This run uses the IHP SG13G2 PDK with a modified .lib file. The gates' delay, capacitance and power values were changed, so the results differ from those of the original IHP SG13G2. The other PDK files (.lef, .gds, wire RC) are unchanged.

<file path="config.mk">
export PLATFORM = ihp-sg13g2
export DESIGN_NAME = sevenseg_scan
export DESIGN_NICKNAME = d
export VERILOG_FILES = /design/src/rtl/sevenseg_scan.sv
export SDC_FILE = /design/constraint.sdc
export NUM_CORES = 1
export LEC_CHECK = 0
export ABC_CLOCK_PERIOD_IN_PS = 900
export BUFFER_PORTS_ARGS = -buffer_cell sg13g2_buf_2
export CAP_MARGIN = 10
export CORE_MARGIN = 22
export CORE_UTILIZATION = 45
export CTS_CLUSTER_SIZE = 6
export DETAILED_ROUTE_END_ITERATION = 10
export LIB_FILES = /design/modified/sg13g2_stdcell_typ_1p20V_25C.lib
export PLACE_DENSITY = 0.72
export REMOVE_ABC_BUFFERS = 1
export SLEW_MARGIN = 20
export SYNTH_ARGS = -nofsm -noshare
export SYNTH_HDL_FRONTEND = slang
export SYNTH_SLANG_ARGS = --single-unit
</file>
<file path="constraint.sdc">
create_clock -name clk -period 0.9 [get_ports clk]
set_input_delay 0.27 -clock clk [delete_from_list [all_inputs] [get_ports clk]]
set_output_delay 0.27 -clock clk [all_outputs]
set_load 0.01 [all_outputs]
</file>
<file path="src/rtl/sevenseg_scan.sv">
// Time-multiplexed driver for a common-anode seven-segment display: refresh
// prescaler, digit scan, ghost blanking, leading-zero blanking, BCD decode.
package packs;
  typedef struct packed {
    logic [3:0] digito;
    logic       dp;
  } BCDnumber_t;
endpackage

module sevenseg_scan #(
  parameter int DEC          = 4,
  parameter int REFRESH_DIV  = 50000,
  parameter int BLANK_CYCLES = 500,
  parameter int LZB          = 1
) (
  input  logic                       clk,
  input  logic                       rst,
  input  packs::BCDnumber_t [DEC-1:0] digit,
  output logic [DEC-1:0]             an,
  output logic [6:0]                 seg,
  output logic                       dp_n
);

  localparam int CW = (REFRESH_DIV > 1) ? $clog2(REFRESH_DIV) : 1;
  localparam int IW = (DEC > 1) ? $clog2(DEC) : 1;
  localparam logic [CW-1:0] CNT_LAST = CW'(REFRESH_DIV - 1);
  localparam logic [IW-1:0] IDX_LAST = IW'(DEC - 1);

  logic [CW-1:0]     r_cnt;
  logic [IW-1:0]     r_idx;
  logic              w_blank_phase;
  logic [DEC-1:0]    w_an;
  logic [DEC-1:0]    w_lz;
  logic              w_cur_lz;
  packs::BCDnumber_t w_cur;
  logic [6:0]        w_seg;

  function automatic logic [6:0] decode(input logic [3:0] v);
    case (v)
      4'd0:    decode = 7'b1000000;
      4'd1:    decode = 7'b1111001;
      4'd2:    decode = 7'b0100100;
      4'd3:    decode = 7'b0110000;
      4'd4:    decode = 7'b0011001;
      4'd5:    decode = 7'b0010010;
      4'd6:    decode = 7'b0000010;
      4'd7:    decode = 7'b1111000;
      4'd8:    decode = 7'b0000000;
      4'd9:    decode = 7'b0010000;
      default: decode = 7'b0111111;
    endcase
  endfunction

  // Ghost phase at the start of every slot; absent entirely when BLANK_CYCLES is 0.
  generate
    if (BLANK_CYCLES > 0) begin : g_blank
      localparam logic [CW-1:0] CNT_BLANK = CW'(BLANK_CYCLES);
      assign w_blank_phase = (r_cnt < CNT_BLANK);
    end else begin : g_no_blank
      assign w_blank_phase = 1'b0;
    end
  endgenerate

  // Digit i blanks only if it and every more significant digit are zero.
  always_comb begin
    logic v_run;
    v_run = 1'b1;
    w_lz  = '0;
    for (int i = DEC - 1; i >= 1; i--) begin
      v_run   = v_run & (digit[i].digito == 4'd0);
      w_lz[i] = v_run & (LZB != 0);
    end
  end

  always_comb begin
    w_cur    = digit[0];
    w_cur_lz = 1'b0;
    w_an     = '1;
    for (int i = 0; i < DEC; i++) begin
      if (r_idx == IW'(i)) begin
        w_cur    = digit[i];
        w_cur_lz = w_lz[i];
        w_an[i]  = 1'b0;
      end
    end
    w_seg = w_cur_lz ? 7'h7F : decode(w_cur.digito);
  end

  always_ff @(posedge clk or negedge rst) begin
    if (!rst) begin
      r_cnt <= '0;
      r_idx <= '0;
      an    <= '1;
      seg   <= 7'h7F;
      dp_n  <= 1'b1;
    end else begin
      if (r_cnt == CNT_LAST) begin
        r_cnt <= '0;
        r_idx <= (r_idx == IDX_LAST) ? '0 : r_idx + 1'b1;
      end else begin
        r_cnt <= r_cnt + 1'b1;
      end
      if (w_blank_phase) begin
        an   <= '1;
        seg  <= 7'h7F;
        dp_n <= 1'b1;
      end else begin
        an   <= w_an;
        seg  <= w_seg;
        dp_n <= ~w_cur.dp;
      end
    end
  end

endmodule

</file>
<file path="ihp-sg13g2_excerpts/config.mk">
# From ihp-sg13g2/config.mk (excerpt)
# The design's config.mk overrides what is set with ?=.
export DONT_USE_CELLS += \
sg13g2_lgcp_1 \
sg13g2_sighold \
sg13g2_slgcp_1 \
sg13g2_dfrbp_2
export MIN_ROUTING_LAYER    ?= Metal2
export MAX_ROUTING_LAYER    ?= Metal5
</file>
<file path="ihp-sg13g2_excerpts/tech.lef">
# From ihp-sg13g2/lef/sg13g2_tech.lef (excerpt)
LAYER Metal2
  TYPE ROUTING ;
  DIRECTION VERTICAL ;
  PITCH 0.48 ;
  WIDTH 0.20 ;
END Metal2
LAYER Metal3
  TYPE ROUTING ;
  DIRECTION HORIZONTAL ;
  PITCH 0.42 ;
  WIDTH 0.20 ;
END Metal3
LAYER Metal4
  TYPE ROUTING ;
  DIRECTION VERTICAL ;
  PITCH 0.48 ;
  WIDTH 0.20 ;
END Metal4
LAYER Metal5
  TYPE ROUTING ;
  DIRECTION HORIZONTAL ;
  PITCH 0.42 ;
  WIDTH 0.20 ;
END Metal5
# From ihp-sg13g2/lef/sg13g2_stdcell.lef (excerpt)
SITE CoreSite
  CLASS CORE ;
  SIZE 0.48 BY 3.78 ;
END CoreSite
</file>
<file path="ihp-sg13g2_excerpts/setRC.tcl">
# From ihp-sg13g2/setRC.tcl (excerpt)
# kohm/um and pF/um, for estimates until the routed wires are extracted.
set_layer_rc -layer Metal2 -resistance 2.53519E-03 -capacitance 1.69121E-04
set_layer_rc -layer Metal3 -resistance 1.54329E-03 -capacitance 1.82832E-04
set_layer_rc -layer Metal4 -resistance 6.31424E-04 -capacitance 1.66454E-04
set_layer_rc -layer Metal5 -resistance 6.84051E-04 -capacitance 8.57431E-05
set_wire_rc -signal -resistance 2.07259E-03 -capacitance 1.73072E-04
set_wire_rc -clock -resistance 2.48603E-03 -capacitance 1.44812E-04
</file>
<file path="ihp-sg13g2_excerpts/modified/cells.lib">
/* Modified .lib (not the original IHP SG13G2 values) */
/* Excerpt of the modified library that the flow read. Cells: for some kinds of gate, the type with
   the most instances after synthesis of the first run. It also covers part of the worst setup path
   after layout of the first run. Some of that path's arcs have their delay table, with only the
   index points near the path's slews and loads. Further tables are examples, with their first few
   index points only. Everything else is left out. */
/* /design/modified/sg13g2_stdcell_typ_1p20V_25C.lib (modified) */
library (sg13g2_stdcell_typ_1p20V_25C) {
  delay_model : table_lookup;
  capacitive_load_unit (1,pf);
  leakage_power_unit : "1pW";
  time_unit : "1ns";
  voltage_unit : "1V";
  nom_voltage : 1.2;
  power_lut_template (POWER_7x7ds1) {
    variable_1 : input_transition_time;
    variable_2 : total_output_net_capacitance;
  }
  lu_table_template (TIMING_DELAY_7x7ds1) {
    variable_1 : input_net_transition;
    variable_2 : total_output_net_capacitance;
  }
  power_lut_template (passive_POWER_7x1ds1) {
    variable_1 : input_transition_time;
  }
  cell (sg13g2_a21oi_1) {
    area : 9.072;
    cell_leakage_power : 175.15;
    pin (Y) {
      direction : "output";
      function : "!((A1*A2)+B1)";
      timing () {
        related_pin : "A1";
        timing_sense : negative_unate;
        timing_type : combinational;
        cell_rise (TIMING_DELAY_7x7ds1) {
          index_1 ("0.0186, 0.0966");
          index_2 ("0.001, 0.0234");
          values ( \
            "0.0258006, 0.0982867", \
            "0.0399563, 0.116139" \
          );
        }
      }
    }
    pin (A1) {
      direction : "input";
      capacitance : 0.00337559;
    }
    pin (A2) {
      direction : "input";
      capacitance : 0.00341543;
    }
    pin (B1) {
      direction : "input";
      capacitance : 0.00322368;
    }
  }
  cell (sg13g2_and2_1) {
    area : 9.072;
    cell_leakage_power : 166.508;
    pin (X) {
      direction : "output";
      function : "(A*B)";
      timing () {
        related_pin : "A";
        timing_sense : positive_unate;
        timing_type : combinational;
        cell_rise (TIMING_DELAY_7x7ds1) {
          index_1 ("0.0966, 0.174, 0.3294");
          index_2 ("0.0234, 0.039");
          values ( \
            "0.136278, 0.171616", \
            "0.154058, 0.189579", \
            "0.180603, 0.215926" \
          );
        }
      }
    }
    pin (A) {
      direction : "input";
      capacitance : 0.00231373;
    }
    pin (B) {
      direction : "input";
      capacitance : 0.00230787;
    }
  }
  cell (sg13g2_buf_1) {
    area : 7.2576;
    cell_leakage_power : 137.896;
    pin (X) {
      direction : "output";
      function : "A";
      timing () {
        related_pin : "A";
        timing_sense : positive_unate;
        timing_type : combinational;
        cell_rise (TIMING_DELAY_7x7ds1) {
          index_1 ("0.0186, 0.0966");
          index_2 ("0.001, 0.0234");
          values ( \
            "0.0303175, 0.0703421", \
            "0.0506143, 0.0910291" \
          );
        }
      }
    }
    pin (A) {
      direction : "input";
      capacitance : 0.00203705;
    }
  }
  cell (sg13g2_dfrbpq_1) {
    area : 48.9888;
    cell_leakage_power : 464.57;
    pin (Q) {
      direction : "output";
      function : "IQ";
      timing () {
        related_pin : "CLK";
        timing_sense : non_unate;
        timing_type : rising_edge;
        cell_fall (TIMING_DELAY_7x7ds1) {
          index_1 ("0.0186, 0.0966");
          index_2 ("0.001, 0.0234");
          values ( \
            "0.0894853, 0.121288", \
            "0.111299, 0.143175" \
          );
        }
      }
    }
    pin (CLK) {
      direction : "input";
      capacitance : 0.00279738;
      internal_power () {
        rise_power (passive_POWER_7x1ds1) {
          index_1 ("0.0186, 0.0966");
          values ( \
            "0.0123724, 0.0119398" \
          );
        }
      }
    }
    pin (D) {
      direction : "input";
      capacitance : 0.00143382;
    }
    pin (RESET_B) {
      direction : "input";
      capacitance : 0.00513753;
    }
    ff (IQ,IQN) {
      clear : "RESET_B'";
      clocked_on : "CLK";
      next_state : "D";
    }
  }
  cell (sg13g2_inv_1) {
    area : 5.4432;
    cell_leakage_power : 61.1131;
    pin (Y) {
      direction : "output";
      function : "!(A)";
      timing () {
        related_pin : "A";
        timing_sense : negative_unate;
        timing_type : combinational;
        cell_rise (TIMING_DELAY_7x7ds1) {
          index_1 ("0.0186, 0.0966");
          index_2 ("0.001, 0.0234");
          values ( \
            "0.0176856, 0.0730113", \
            "0.0342567, 0.109546" \
          );
        }
      }
    }
    pin (A) {
      direction : "input";
      capacitance : 0.00240866;
    }
  }
  cell (sg13g2_mux4_1) {
    area : 38.1024;
    cell_leakage_power : 455.675;
    pin (X) {
      direction : "output";
      function : "(A0*(!S0*!S1))+(A1*(S0*!S1))+(A2*(!S0*S1))+(A3*(S0*S1))";
      timing () {
        related_pin : "A0";
        timing_sense : positive_unate;
        timing_type : combinational;
        cell_rise (TIMING_DELAY_7x7ds1) {
          index_1 ("0.0186, 0.0966, 0.174");
          index_2 ("0.001, 0.0234");
          values ( \
            "0.078371, 0.12379", \
            "0.0971542, 0.14265", \
            "0.112862, 0.158898" \
          );
        }
      }
      internal_power () {
        related_pin : "S1";
        rise_power (POWER_7x7ds1) {
          index_1 ("0.0186, 0.0966");
          index_2 ("0.001, 0.0234");
          values ( \
            "0.00818012, 0.00850924", \
            "0.00850286, 0.0089015" \
          );
        }
      }
    }
    pin (A0) {
      direction : "input";
      capacitance : 0.00311629;
    }
    pin (A1) {
      direction : "input";
      capacitance : 0.00309091;
    }
    pin (A2) {
      direction : "input";
      capacitance : 0.00311478;
    }
    pin (A3) {
      direction : "input";
      capacitance : 0.00318395;
    }
    pin (S0) {
      direction : "input";
      capacitance : 0.00923863;
    }
    pin (S1) {
      direction : "input";
      capacitance : 0.00562022;
    }
  }
  cell (sg13g2_nand3_1) {
    area : 9.072;
    cell_leakage_power : 105.494;
    pin (Y) {
      direction : "output";
      function : "!(A*B*C)";
      timing () {
        related_pin : "A";
        timing_sense : negative_unate;
        timing_type : combinational;
        cell_rise (TIMING_DELAY_7x7ds1) {
          index_1 ("0.0186, 0.0966, 0.174");
          index_2 ("0.001, 0.0234, 0.039");
          values ( \
            "0.0161397, 0.0563139, 0.0835544", \
            "0.0310553, 0.0833918, 0.111508", \
            "0.0384568, 0.104909, 0.136266" \
          );
        }
      }
    }
    pin (A) {
      direction : "input";
      capacitance : 0.00336933;
    }
    pin (B) {
      direction : "input";
      capacitance : 0.0035211;
    }
    pin (C) {
      direction : "input";
      capacitance : 0.00348563;
    }
  }
  cell (sg13g2_nor2_1) {
    area : 7.2576;
    cell_leakage_power : 131.848;
    pin (Y) {
      direction : "output";
      function : "!(A+B)";
      timing () {
        related_pin : "A";
        timing_sense : negative_unate;
        timing_type : combinational;
        cell_fall (TIMING_DELAY_7x7ds1) {
          index_1 ("0.0966, 0.174, 0.3294");
          index_2 ("0.001, 0.0234, 0.039");
          values ( \
            "0.0468074, 0.112155, 0.145986", \
            "0.0605267, 0.144367, 0.183866", \
            "0.0788886, 0.192965, 0.243264" \
          );
        }
      }
    }
    pin (A) {
      direction : "input";
      capacitance : 0.00322312;
    }
    pin (B) {
      direction : "input";
      capacitance : 0.0030942;
    }
  }
  cell (sg13g2_nor4_1) {
    area : 10.8864;
    pin (Y) {
      direction : "output";
      function : "!(A+B+C+D)";
      timing () {
        related_pin : "D";
        timing_sense : negative_unate;
        timing_type : combinational;
        cell_rise (TIMING_DELAY_7x7ds1) {
          index_1 ("0.0186, 0.0966, 0.174");
          index_2 ("0.001, 0.0234");
          values ( \
            "0.064867, 0.310022", \
            "0.0871238, 0.333206", \
            "0.104411, 0.357868" \
          );
        }
      }
    }
    pin (A) {
      direction : "input";
      capacitance : 0.00316595;
    }
    pin (B) {
      direction : "input";
      capacitance : 0.00318318;
    }
    pin (C) {
      direction : "input";
      capacitance : 0.00315067;
    }
    pin (D) {
      direction : "input";
      capacitance : 0.00300255;
    }
  }
  cell (sg13g2_o21ai_1) {
    area : 9.072;
    cell_leakage_power : 188.694;
    pin (Y) {
      direction : "output";
      function : "!((A1+A2)*B1)";
      timing () {
        related_pin : "A1";
        timing_sense : negative_unate;
        timing_type : combinational;
        cell_rise (TIMING_DELAY_7x7ds1) {
          index_1 ("0.0186, 0.0966, 0.174");
          index_2 ("0.001, 0.0234");
          values ( \
            "0.0421101, 0.140885", \
            "0.0600694, 0.1613", \
            "0.0717469, 0.178772" \
          );
        }
      }
    }
    pin (A1) {
      direction : "input";
      capacitance : 0.00411329;
    }
    pin (A2) {
      direction : "input";
      capacitance : 0.00407553;
    }
    pin (B1) {
      direction : "input";
      capacitance : 0.00391575;
    }
  }
  cell (sg13g2_or4_1) {
    area : 14.5152;
    cell_leakage_power : 212.226;
    pin (X) {
      direction : "output";
      function : "(A+B+C+D)";
      timing () {
        related_pin : "A";
        timing_sense : positive_unate;
        timing_type : combinational;
        cell_fall (TIMING_DELAY_7x7ds1) {
          index_1 ("0.0186, 0.0966");
          index_2 ("0.001, 0.0234");
          values ( \
            "0.178872, 0.26236", \
            "0.20401, 0.287478" \
          );
        }
      }
    }
    pin (A) {
      direction : "input";
      capacitance : 0.00245846;
    }
    pin (B) {
      direction : "input";
      capacitance : 0.00237229;
    }
    pin (C) {
      direction : "input";
      capacitance : 0.00234117;
    }
    pin (D) {
      direction : "input";
      capacitance : 0.00226318;
    }
  }
  cell (sg13g2_xnor2_1) {
    area : 14.5152;
    cell_leakage_power : 333.052;
    pin (Y) {
      direction : "output";
      function : "!(A^B)";
      timing () {
        related_pin : "A";
        timing_sense : non_unate;
        timing_type : combinational;
        cell_rise (TIMING_DELAY_7x7ds1) {
          index_1 ("0.0186, 0.0966");
          index_2 ("0.001, 0.0234");
          values ( \
            "0.0516763, 0.177094", \
            "0.0778409, 0.207654" \
          );
        }
      }
      internal_power () {
        related_pin : "B";
        rise_power (POWER_7x7ds1) {
          index_1 ("0.0186, 0.0966");
          index_2 ("0.001, 0.0234");
          values ( \
            "0.0101024, 0.0100604", \
            "0.00967419, 0.0098744" \
          );
        }
      }
    }
    pin (A) {
      direction : "input";
      capacitance : 0.00697102;
    }
    pin (B) {
      direction : "input";
      capacitance : 0.0063095;
    }
  }
}
</file>
(results with the modified .lib)
# Yosys cells after proc, flatten, opt, wreduce, memory -nomap -nowiden
# Memory sizes are Yosys's and may differ from the RTL's.
# Cells that the tools add are included.
[totals]
romBits = 112
memories = 1
out_inout_bits = 12
ff_bits = 30
wordCells = 36
in_bits = 22
[classes]
bitwise_logic = 3
magnitude_cmp = 1
addsub = 2
n_reduce_logical = 4
eq_ne = 4
mux = 16
[memory_table]
columns = ["memory", "words", "word_bits", "rd", "rd_ports_with_merged_regs", "wr", "line_no", "text"]
rows = [
  ["(no name shown)", 16, 7, 1, 0, 0, "39", "case (v)"],
]
[op_table]
columns = ["operator", "count"]
rows = [
  ["16-bit by 1-bit adder with 16-bit output, second input constant", 1],
  ["16-bit == test, second input constant", 1],
  ["16-bit by 9-bit < comparator with 1-bit output, second input constant", 1],
  ["16-bit two-way mux", 1],
  ["5-bit two-way mux", 3],
  ["7-bit two-way mux", 2],
  ["4-bit zero test", 3],
  ["1-bit two-way mux", 8],
  ["2-bit == test, second input constant", 2],
  ["4-bit two-way mux", 1],
  ["2-bit by 1-bit adder with 2-bit output, second input constant", 1],
  ["1-bit AND", 2],
  ["2-bit by 1-bit == test with 1-bit output, second input constant", 1],
  ["2-bit zero test", 1],
  ["2-bit two-way mux", 1],
  ["1-bit NOT", 1],
]

# Depth between registers and ports, before layout
# Gate-level depths: netlist of the first run.
[depth]
ltp_word = 8
ltp_mapped = 6
ltp_nobuf = 4

# Least setup slack after synthesis of the first run
# No wires, ideal clock.
[synth_path]
path_type = "flip-flop to flip-flop"
startpoint = "register r_cnt[13]"
endpoint = "register r_idx[0]"
setup_time_ns = 0.072
synth_period_minus_slack_ns = 0.786
required_time_ns = 0.828
path_stages_with_launch = 6
path_buffers = 1
path_slack_ns = 0.114
arrival_ns = 0.715
path_cell_list = "dfrbpq_1 -> or4_1 -> nor4_2 -> and2_1 -> buf_4 -> xnor2_1"
[synth_via]
elab_chain_cells = 1
[synth_lines]
columns = ["element", "line_no", "text"]
rows = [
  ["from (decl)", "29", "logic [CW-1:0] r_cnt;"],
  ["from (signal assigned)", "101", "r_cnt <= r_cnt + 1'b1;"],
  ["16-bit == test", "97", "if (r_cnt == CNT_LAST) begin"],
  ["to (signal assigned)", "99", "r_idx <= (r_idx == IDX_LAST) ? '0 : r_idx + 1'b1;"],
  ["to (decl)", "30", "logic [IW-1:0] r_idx;"],
]
# Every way passes these cells.
# A chain may end at the register's enable or synchronous reset.

# Worst setup path after layout of the first run
[layout_path]
startpoint = "register r_cnt[13]"
endpoint = "register seg[6]"
[layout_via]
elab_chain_cells = 2
[layout_lines]
columns = ["element", "line_no", "text"]
rows = [
  ["16-bit by 9-bit < comparator with 1-bit output", "58", "assign w_blank_phase = (r_cnt < CNT_BLANK);"],
  ["7-bit two-way mux", "103", "if (w_blank_phase) begin"],
  ["to (signal assigned)", "109", "seg <= w_seg;"],
  ["to (decl)", "20", "output logic [6:0] seg,"],
]
# Every way passes these cells.

# The excerpt's cells in the synthesized netlist of the first run
[synth_cell_usage]
columns = ["cell", "count", "total_area_um2"]
rows = [
  ["dfrbpq_1", 30, 1469.7],
  ["inv_1", 20, 108.9],
  ["xnor2_1", 11, 159.7],
  ["nand3_1", 8, 72.6],
  ["nor2_1", 8, 58.1],
  ["and2_1", 7, 63.5],
  ["buf_1", 7, 50.8],
  ["o21ai_1", 6, 54.4],
  ["mux4_1", 5, 190.5],
  ["a21oi_1", 5, 45.4],
  ["or4_1", 4, 58.1],
  ["nor4_1", 1, 10.9],
  ["other types (17)", 44, 517.0],
  ["total", 156, 2859.4],
]

# Cell delays on the worst setup path of the routed design of the first run
# Extracted parasitics: loads include the wires, and delays are computed at the effective capacitance, not at the whole load.
[layout_launch]
path_type = "flip-flop to flip-flop"
launch_clock_arrival_ns = 0.1241
[layout_arcs]
columns = ["cell", "arc", "edge_in_out", "wire_delay_in_ns", "input_slew_ns", "load_pF", "cell_delay_ns", "out_arrival_ns"]
rows = [
  ["dfrbpq_1", "CLK to Q", "rise to fall", 0.0000, 0.0219, 0.0219, 0.1199, 0.2440],
  ["or4_1", "A to X", "fall to fall", 0.0003, 0.0434, 0.0102, 0.2213, 0.4656],
  ["nor4_1", "D to Y", "fall to rise", 0.0001, 0.0611, 0.0089, 0.1637, 0.6294],
  ["and2_1", "A to X", "rise to rise", 0.0002, 0.1855, 0.0312, 0.1734, 0.8030],
  ["nor2_1", "A to Y", "rise to fall", 0.0002, 0.1094, 0.0034, 0.0564, 0.8596],
]
[layout_capture]
arrival_ns = 0.8597
required_time_ns = 0.9539
path_slack_ns = 0.0942

(results with the modified .lib)
==> results of run 1 <==
==> cell type report <==
class,count,area share
timing repair buffer,47,0.121
inverter,20,0.0328
sequential,30,0.442
clock buffer,11,0.0481
multi-input combinational,96,0.356
==> worst max path at each step <==
stage	cells past startpoint	slack, ns	from	end
final	4	0.09	r_cnt[13]	seg[6]
after floorplan	4	0.11	r_cnt[13]	r_idx[0]
after CTS	4	0.09	r_cnt[13]	seg[6]
after global placement	5	0.09	digit[7]	seg[0]
after global routing	4	0.02	r_cnt[13]	an[3]
after detailed placement	4	0.09	r_cnt[13]	an[0]
==> state kept, by name, indices dropped and copies added (netlist names) <==
signal and count:
an 4, dp_n 1, r_cnt 16, r_idx 2, seg 7
==> stage by stage <==
step / cells / hold slack, ns
finish: 204 / 0.179
global route: 204 / 0.193
CTS: 204 / 0.184
detailed placement: 193 / 0.179
global placement: 193 / 0.175
floorplan: 146 / 0.162
==> power by group <==
group	internal, uW	total, uW	switching [uW]
clock network	499	813	314
logic	59.6	119	59.0
registers	2010	2010	0
==> cell usage after synthesis, types with 2 or more instances <==
| cell type | instances | area share |
|---|---|---|
| a22oi_1 | 3 | 0.011 |
| xor2_1 | 5 | 0.025 |
| nand2_1 | 6 | 0.015 |
| mux2_1 | 2 | 0.013 |
| or2_1 | 3 | 0.0095 |
| nor2_1 | 8 | 0.020 |
| o21ai_1 | 6 | 0.019 |
| nand3_1 | 8 | 0.025 |
| xnor2_1 | 11 | 0.056 |
| buf_1 | 7 | 0.018 |
| dfrbpq_1 | 30 | 0.51 |
| or4_1 | 4 | 0.020 |
| a21oi_1 | 5 | 0.016 |
| inv_1 | 20 | 0.038 |
| nor2b_1 | 3 | 0.0095 |
| nor3_1 | 5 | 0.016 |
| and3_1 | 2 | 0.0089 |
| nand4_1 | 4 | 0.015 |
| mux4_1 | 5 | 0.067 |
| and4_1 | 4 | 0.020 |
| and2_1 | 7 | 0.022 |
==> critical path, delay by kind of cell, from the launching register on <==
kind	cells	cell delay, ns
DFF	1	0.12
and+or+nand+nor	4	0.61
==> kinds of logic (layout without fill, tap and decap cells) <==
logic type | after synthesis | after routing | synth area share
AND/OR/NAND/NOR | 57 | 57 | 0.197
flip-flops | 30 | 30 | 0.514
buffers and inverters | 30 | 78 | 0.0723
AO/OA/AOI/OAI | 16 | 16 | 0.0558
XOR/XNOR | 16 | 16 | 0.0812
multiplexers | 7 | 7 | 0.0793
==> routing by layer <==
| layer | part of all wire | wire (microns) |
|---|---|---|
| Metal4 | 0.025 | 127 |
| Metal2 | 0.61 | 3130 |
| Metal3 | 0.37 | 1880 |
| Metal5 | 0 | 0 |
==> key figures, run 1 <==
Layout
  – Number of fill cells in the layout: 336
  – Combined area of the multi-input logic cells: 0.00118 sq mm
  – Most common cell after layout, fill and taps aside: buf_2
  – Synth-to-Final Area Change: 16.2%
  – Sequential cell area: 0.00147 sq mm
  – Share of final-layout standard cells stronger than drive strength 1: 0.221
  – Most frequent cells in the layout: buf_2 (33), dfrbpq_1 (30), inv_1 (20)
  – Ant diodes: 0
  – Final Core Density: 0.555
  – Net count reported at finish: 226
  – Post-route cell area: 0.00332 sq mm

Floorplan
  – Die Footprint: 0.0153 sq mm
  – Chip height: 124 microns
  – Placement row count: 20
  – IO Pins: 34
  – Core Area: 0.00599 sq mm
  – Initial core utilization: 0.478
  – Die outline width: 124 microns
  – Tapcell count: 0

CTS
  – Number of gates resized after cts: 0
  – Depth of the CTS H-tree: 3
  – TritonCTS clock tree: done
  – Cts hold-fix bufs: 0
  – Inserted Clock Buffers: 9
  – Worst-path clk slew: 0.02 ns
  – CTS Sinks: 30
  – Root buffer cell: buf_4
  – Clk buf depth: 2
  – Buffers inserted during post-CTS setup optimization: 0
  – Skew-Pair Late Insertion Delay: 0.13 ns

Drt
  – Antenna violation net count after detailed routing: 0
  – Number of vias after detailed routing: 1,225
  – Detailed Route Iter0 Violations: 85
  – DRT Wirelength: 5140 microns
  – Average wire per standard cell: 25.2 microns
  – Total iterations of the first detailed-routing run: 4
  – Via-to-Cell Ratio: 6.00
  – # DRC: 0

STA
  – Number of setup violations in the final report: 0
  – Post-route clock skew: 0.00468 ns
  – Highest clock rate: 1240 MHz
  – Sum Neg Setup Slack: 0 ns
  – Time the worst path needs with I/O delays and setup: 0.806 ns
  – Unrepaired setup endpoints after global routing: false
  – Worst-Margin Slew: 0.185 ns
  – Max-fanout violation count: 0
  – Number of hold violations in the final report: 0
  – Max Transition Viols Final: 0
  – Part of the cycle the worst path needs: 0.895
  – Min setup slack post-route: 0.0942 ns
  – Remaining max-slew budget at the tightest pin: 0.926

GRT
  – Largest net degree at the start of global routing: 9
  – Metal3 track demand over resource: 0.0636
  – Via count of the first global-routing pass: 1,228
  – Metal4 Use GR: 0
  – Metal2 layer usage reported by global route: 0.144
  – First-pass GRT wire length: 8070 microns
  – Total congestion overflow after global routing: 0
  – Most used routing layer in global routing: Metal2
  – Number of antenna violations at the first check in global routing: 0
  – Global-route usage over all layers: 0.0494

Synthesis
  – Number of flip-flops and latches in the synthesized netlist: 30
  – Main flop type after synthesis: dfrbpq_1
  – Cell count after synthesis: 156
  – Yosys warnings: 1
  – Post-synthesis sequential area ratio: 0.514
  – Average cell area after synthesis: 18.3 sq um
  – Count of different cell masters after synthesis: 29
  – Area of the mapped netlist: 0.00286 sq mm

Pwr
  – Post-layout total power: 2940 uW
  – Maximum vdd ir drop: 4.51 mV
  – Pwr Density: 884 mW/mm^2
  – Standby leakage power: 0.171 uW

Worst setup path
  – Startpoint of the worst register-to-register path: r_cnt[13]
  – Count of cells along the worst register-to-register path: 4
  – Setup slack of the worst register-to-register path: 0.09 ns
  – Kind of end point of the critical path: flip-flop
  – Reg-to-Reg End: seg[6]
  – Longest individual stage delay on the worst path: 0.22 ns
  – Series of cell instances along the critical path: or4_1 -> nor4_1 -> and2_1 -> nor2_1
  – Launching element type of the critical path: flip-flop
  – Critical path's slowest cell: or4_1
  – Data arrival at the endpoint of the critical path: 0.86 ns
  – Crit-path max FO: 7
  – Critical path start-end classification: flip-flop to flip-flop
  – Required time of the worst setup path: 0.95 ns

Placement
  – Placed cell areas: 0.00316 sq mm
  – Worst slack at placement: 0.0917 ns
  – Detailed Place HPWL: 4110 microns
  – Placer's final routability congestion estimate: 0.547
  – Count of input and output buffers: 33

Hold path
  – Class of the most critical hold timing path: flip-flop to flip-flop
  – Worst hold endpoint: r_cnt[0]
  – Worst Hold Launch: r_cnt[0]
  – Worst Hold Path Cells: 1

Flow run
  – MaxCap Viol Count: 0

Outcome
  – Result of the run: finished clean
(Power assumes the default switching activity.)
==> inputs of run 2 (changes only) <==
--- a/config.mk
+++ b/config.mk
@@ -8,12 +8,15 @@
 export ABC_CLOCK_PERIOD_IN_PS = 900
 export BUFFER_PORTS_ARGS = -buffer_cell sg13g2_buf_2
 export CAP_MARGIN = 10
+export CELL_PAD_IN_SITES_DETAIL_PLACEMENT = 1
+export CELL_PAD_IN_SITES_GLOBAL_PLACEMENT = 2
 export CORE_MARGIN = 22
-export CORE_UTILIZATION = 45
+export CORE_UTILIZATION = 37
 export CTS_CLUSTER_SIZE = 6
 export DETAILED_ROUTE_END_ITERATION = 10
 export LIB_FILES = /design/modified/sg13g2_stdcell_typ_1p20V_25C.lib
-export PLACE_DENSITY = 0.72
+export PLACE_DENSITY = 0.85
+export RECOVER_POWER = 50
 export REMOVE_ABC_BUFFERS = 1
 export SLEW_MARGIN = 20
 export SYNTH_ARGS = -nofsm -noshare
(results with the modified .lib)
==> key figures, run 2 (synthesis gave the netlist of run 1 again) <==
GRT
  – Largest net degree at the start of global routing: 9
  – Global-route usage over all layers: 0.0447
  – Via count of the first global-routing pass: 1,316
  – Total congestion overflow after global routing: 0
  – Number of antenna violations at the first check in global routing: 0
  – First-pass GRT wire length: 8480 microns

CTS
  – Skew-Pair Late Insertion Delay: 0.12 ns
  – Depth of the CTS H-tree: 3
  – Buffers inserted during post-CTS setup optimization: 0
  – Number of gates resized after cts: 0
  – TritonCTS clock tree: done
  – Root buffer cell: buf_4
  – Inserted Clock Buffers: 9
  – CTS Sinks: 30
  – Worst-path clk slew: 0.02 ns
  – Clk buf depth: 2
  – Cts hold-fix bufs: 0

STA
  – Unrepaired setup endpoints after global routing: false
  – Time the worst path needs with I/O delays and setup: 0.804 ns
  – Sum Neg Setup Slack: 0 ns
  – Max-fanout violation count: 0
  – Worst-Margin Slew: 0.150 ns
  – Highest clock rate: 1240 MHz
  – Max Transition Viols Final: 0
  – Post-route clock skew: 0.00311 ns
  – Remaining max-slew budget at the tightest pin: 0.940
  – Part of the cycle the worst path needs: 0.893
  – Number of hold violations in the final report: 0
  – Number of setup violations in the final report: 0

Layout
  – Most frequent cells in the layout: dfrbpq_1 (30), buf_2 (30), inv_1 (20)
  – Largest registers: r_cnt: 16 flops, seg: 7 flops, an: 4 flops
  – Net count reported at finish: 226
  – Post-route cell area: 0.00332 sq mm
  – Largest Register: r_cnt
  – Number of fill cells in the layout: 531
  – Ant diodes: 0
  – Share of final-layout standard cells stronger than drive strength 1: 0.206
  – Synth-to-Final Area Change: 16.0%
  – Largest register FFs: 16

Drt
  – Antenna violation net count after detailed routing: 0
  – Average wire per standard cell: 26.4 microns
  – Total iterations of the first detailed-routing run: 4
  – # DRC: 0
  – Detailed Route Iter0 Violations: 71
  – Number of vias after detailed routing: 1,244
  – Via-to-Cell Ratio: 6.10
  – DRT Wirelength: 5380 microns

Floorplan
  – IO Pins: 34
  – Initial core utilization: 0.376
  – Core Area: 0.00760 sq mm
  – Tapcell count: 0
  – Chip height: 132 microns
  – Placement row count: 23
  – Die Footprint: 0.0174 sq mm
  – Die outline width: 132 microns

Pwr
  – Standby leakage power: 0.243 uW
  – Maximum vdd ir drop: 11.7 mV
  – Share of total power in the clock network: 0.277
  – Cell Int Power: 2560 uW
  – Switching portion of total power: 0.128
  – Pwr Density: 886 mW/mm^2
  – Net switching power: 376 uW
  – Relative contribution of combinational cells to total power: 0.041
  – Share of power burned in registers: 0.682

Outcome
  – Result of the run: finished clean

Worst setup path
  – Setup slack of the worst register-to-register path: 0.1 ns
  – Critical path start-end classification: flip-flop to flip-flop
  – Kind of end point of the critical path: flip-flop
  – Launching element type of the critical path: flip-flop
  – Required time of the worst setup path: 0.96 ns
  – Data arrival at the endpoint of the critical path: 0.86 ns
  – Crit-path max FO: 4

Hold path
  – Class of the most critical hold timing path: flip-flop to flip-flop

Flow run
  – MaxCap Viol Count: 0

Placement
  – Placed cell areas: 0.00316 sq mm
  – Detailed Place HPWL: 4390 microns
  – Placer's final routability congestion estimate: 0.593
  – Count of input and output buffers: 33
run 2: power groups by stage:
stage	logic, uW	registers [uW]	clock network (uW)
finish	119	2010	815
global route	129	2000	894
global placement	113	2020	0
CTS	120	2010	833
floorplan	48.3	2020	0
detailed placement	119	2020	0
run 2: layout make-up:
cell class / count / area (sq um) / area share
inverter: 20 / 109 / 0.0328
sequential: 30 / 1470 / 0.443
clock buffer: 11 / 160 / 0.0481
multi-input combinational: 96 / 1180 / 0.357
timing repair buffer: 47 / 396 / 0.119
run 2: metrics by stage:
step           std cells  setup WS, ns  hold WS [ns]  power (uW)  utilization
6_report             204        0.0961         0.180        2940        0.437
5_1_grt              204        0.0589         0.194        3030        0.437
4_1_cts              204        0.0964         0.181        2960        0.437
3_5_place_dp         193        0.0527         0.177        2140        0.416
3_3_place_gp         193        0.0885         0.172        2130        0.416
2_1_floorplan        146         0.108         0.162        2070            -
run 2: path summary, 6_finish.rpt:
kind | from | end | depth (start not counted)
worst min register to register | r_cnt[0] | r_cnt[0] | 1
min in group asynchronous | rst | r_cnt[3] | 1
worst max-delay path | r_cnt[13] | r_idx[1] | 5
worst max register to register | r_cnt[13] | r_idx[1] | 5
max in group asynchronous | rst | r_cnt[7] | 2
worst min-delay path | r_cnt[0] | r_cnt[0] | 1
run 2: layer usage:
metal	share of wire	wire (microns)	vias up	track usage
Metal5	0	0	-	0
Metal4	0.011	58	0	0
Metal3	0.45	2420	12	0.0713
Metal2	0.54	2910	570	0.112
Metal1	-	-	662	-
run 2: critical path, cell delays in order, from the launching register on:
cell and delay (ns):
dfrbpq_1 0.12, or4_1 0.24, nor4_2 0.15, buf_1 0.08, nand3_1 0.07, xnor2_1 0.09
==> inputs of run 3 (changes only) <==
--- a/config.mk
+++ b/config.mk
@@ -11,11 +11,12 @@
 export CELL_PAD_IN_SITES_DETAIL_PLACEMENT = 1
 export CELL_PAD_IN_SITES_GLOBAL_PLACEMENT = 2
 export CORE_MARGIN = 22
-export CORE_UTILIZATION = 37
+export CORE_UTILIZATION = 38
+export CTS_BUF_LIST = sg13g2_buf_2
 export CTS_CLUSTER_SIZE = 6
 export DETAILED_ROUTE_END_ITERATION = 10
 export LIB_FILES = /design/modified/sg13g2_stdcell_typ_1p20V_25C.lib
-export PLACE_DENSITY = 0.85
+export PLACE_DENSITY = 0.87
 export RECOVER_POWER = 50
 export REMOVE_ABC_BUFFERS = 1
 export SLEW_MARGIN = 20
(results with the modified .lib)
==> key figures, run 3 (synthesis gave the netlist of run 1 again) <==
CTS
  – Worst-path clk slew: 0.03 ns
  – Depth of the CTS H-tree: 3
  – Buffers inserted during post-CTS setup optimization: 0
  – Inserted Clock Buffers: 9
  – Number of gates resized after cts: 0
  – TritonCTS clock tree: done
  – CTS Sinks: 30
  – Skew-Pair Late Insertion Delay: 0.13 ns
  – Cts hold-fix bufs: 0
  – Root buffer cell: buf_2
  – Clk buf depth: 2

Flow run
  – MaxCap Viol Count: 0

Layout
  – Post-route cell area: 0.00325 sq mm
  – Largest Register: r_cnt
  – Ant diodes: 0
  – Largest register FFs: 16
  – Largest registers: r_cnt: 16 flops, seg: 7 flops, an: 4 flops
  – Net count reported at finish: 226
  – Most frequent cells in the layout: buf_2 (39), dfrbpq_1 (30), inv_1 (22)
  – Most common cell after layout, fill and taps aside: buf_2
  – Synth-to-Final Area Change: 13.6%
  – Share of final-layout standard cells stronger than drive strength 1: 0.196

GRT
  – Number of antenna violations at the first check in global routing: 0
  – Total congestion overflow after global routing: 0
  – Largest net degree at the start of global routing: 9
  – Global-route usage over all layers: 0.0479
  – Via count of the first global-routing pass: 1,376
  – First-pass GRT wire length: 9060 microns

Pwr
  – Post-layout total power: 2640 uW
  – Net switching power: 349 uW
  – Maximum vdd ir drop: 5.21 mV
  – Pwr Density: 812 mW/mm^2
  – Share of total power in the clock network: 0.196
  – Switching portion of total power: 0.132
  – Cell Int Power: 2290 uW
  – Relative contribution of combinational cells to total power: 0.045
  – Standby leakage power: 0.222 uW
  – Share of power burned in registers: 0.759

Floorplan
  – Tapcell count: 0
  – Core Area: 0.00719 sq mm
  – IO Pins: 34
  – Die Footprint: 0.0171 sq mm
  – Initial core utilization: 0.398
  – Chip height: 131 microns
  – Die outline width: 131 microns
  – Placement row count: 22

STA
  – Max-fanout violation count: 0
  – Unrepaired setup endpoints after global routing: false
  – Min setup slack post-route: 0.113 ns
  – Time the worst path needs with I/O delays and setup: 0.787 ns
  – Worst-Margin Slew: 0.159 ns
  – Highest clock rate: 1270 MHz
  – Post-route clock skew: 0.00615 ns
  – Part of the cycle the worst path needs: 0.874
  – Remaining max-slew budget at the tightest pin: 0.937
  – Sum Neg Setup Slack: 0 ns
  – Max Transition Viols Final: 0
  – Number of hold violations in the final report: 0
  – Number of setup violations in the final report: 0

Drt
  – # DRC: 0
  – DRT Wirelength: 5710 microns
  – Number of vias after detailed routing: 1,229
  – Wl on Metal2: 3110 microns
  – Metal3 Routed Length: 2570 microns
  – Antenna violation net count after detailed routing: 0
  – Wire length on Metal4: 22 microns
  – Average wire per standard cell: 28.0 microns
  – Detailed Route Iter0 Violations: 36
  – Total iterations of the first detailed-routing run: 3
  – Via-to-Cell Ratio: 6.02

Worst setup path
  – Kind of end point of the critical path: flip-flop
  – Critical path start-end classification: flip-flop to flip-flop
  – Required time of the worst setup path: 0.96 ns
  – Critical path's slowest cell: or4_1
  – Crit-path max FO: 7
  – Data arrival at the endpoint of the critical path: 0.85 ns
  – Series of cell instances along the critical path: or4_1 -> nor4_1 -> and2_1 -> nor3_1
  – Launching element type of the critical path: flip-flop
  – Longest individual stage delay on the worst path: 0.22 ns

Outcome
  – Result of the run: finished clean

Placement
  – Placer's final routability congestion estimate: 0.581
  – Placed cell areas: 0.00316 sq mm
  – Count of input and output buffers: 33
  – Worst slack at placement: 0.0754 ns
  – Detailed Place HPWL: 4600 microns

Hold path
  – Class of the most critical hold timing path: flip-flop to flip-flop
[run 3: area by class of cell]
cell class	count	area (sq um)
clock buffers	9	81.6
clock inverters	2	10.9
fillers	500	3940
inverters	20	109
multi-input cells	96	1180
flip-flops and latches	30	1470
repair buffers	47	396
[run 3: final timing paths]
| path | depth (start not counted) | endpoint | start | slack (ns) |
|---|---|---|---|---|
| max in group asynchronous | 2 | seg[1] | rst | 0.42 |
| worst min-delay path | 1 | r_cnt[0] | r_cnt[0] | 0.18 |
| worst min register to register | 1 | r_cnt[0] | r_cnt[0] | 0.18 |
| worst max-delay path | 4 | an[2] | r_cnt[13] | 0.11 |
| worst max register to register | 4 | an[2] | r_cnt[13] | 0.11 |
| min in group asynchronous | 1 | an[3] | rst | 0.32 |
[run 3: per-stage QoR]
step / util / hold WS (ns) / cells
global route: 0.452 / 0.200 / 204
finish: 0.452 / 0.183 / 204
floorplan: - / 0.162 / 146
global placement: 0.440 / 0.170 / 193
detailed placement: 0.440 / 0.179 / 193
CTS: 0.453 / 0.185 / 204
[run 3: power groups by stage]
stage | registers [uW] | clock network (uW) | logic [uW]
floorplan | 2020 | 0 | 48.3
global placement | 2020 | 0 | 115
detailed placement | 2020 | 0 | 119
CTS | 2000 | 535 | 120
global route | 2000 | 585 | 130
finish | 2000 | 518 | 119
[run 3: routing by layer]
layer / GRT usage / share of wire
Metal5: 0 / 0
Metal4: 0 / 0.0039
Metal3: 0.0745 / 0.45
Metal2: 0.123 / 0.54
[run 3: critical path: cells and delay by family, from the launching register on]
kind	cells	cell delay, ns
DFF	1	0.12
and+or+nand+nor	4	0.59
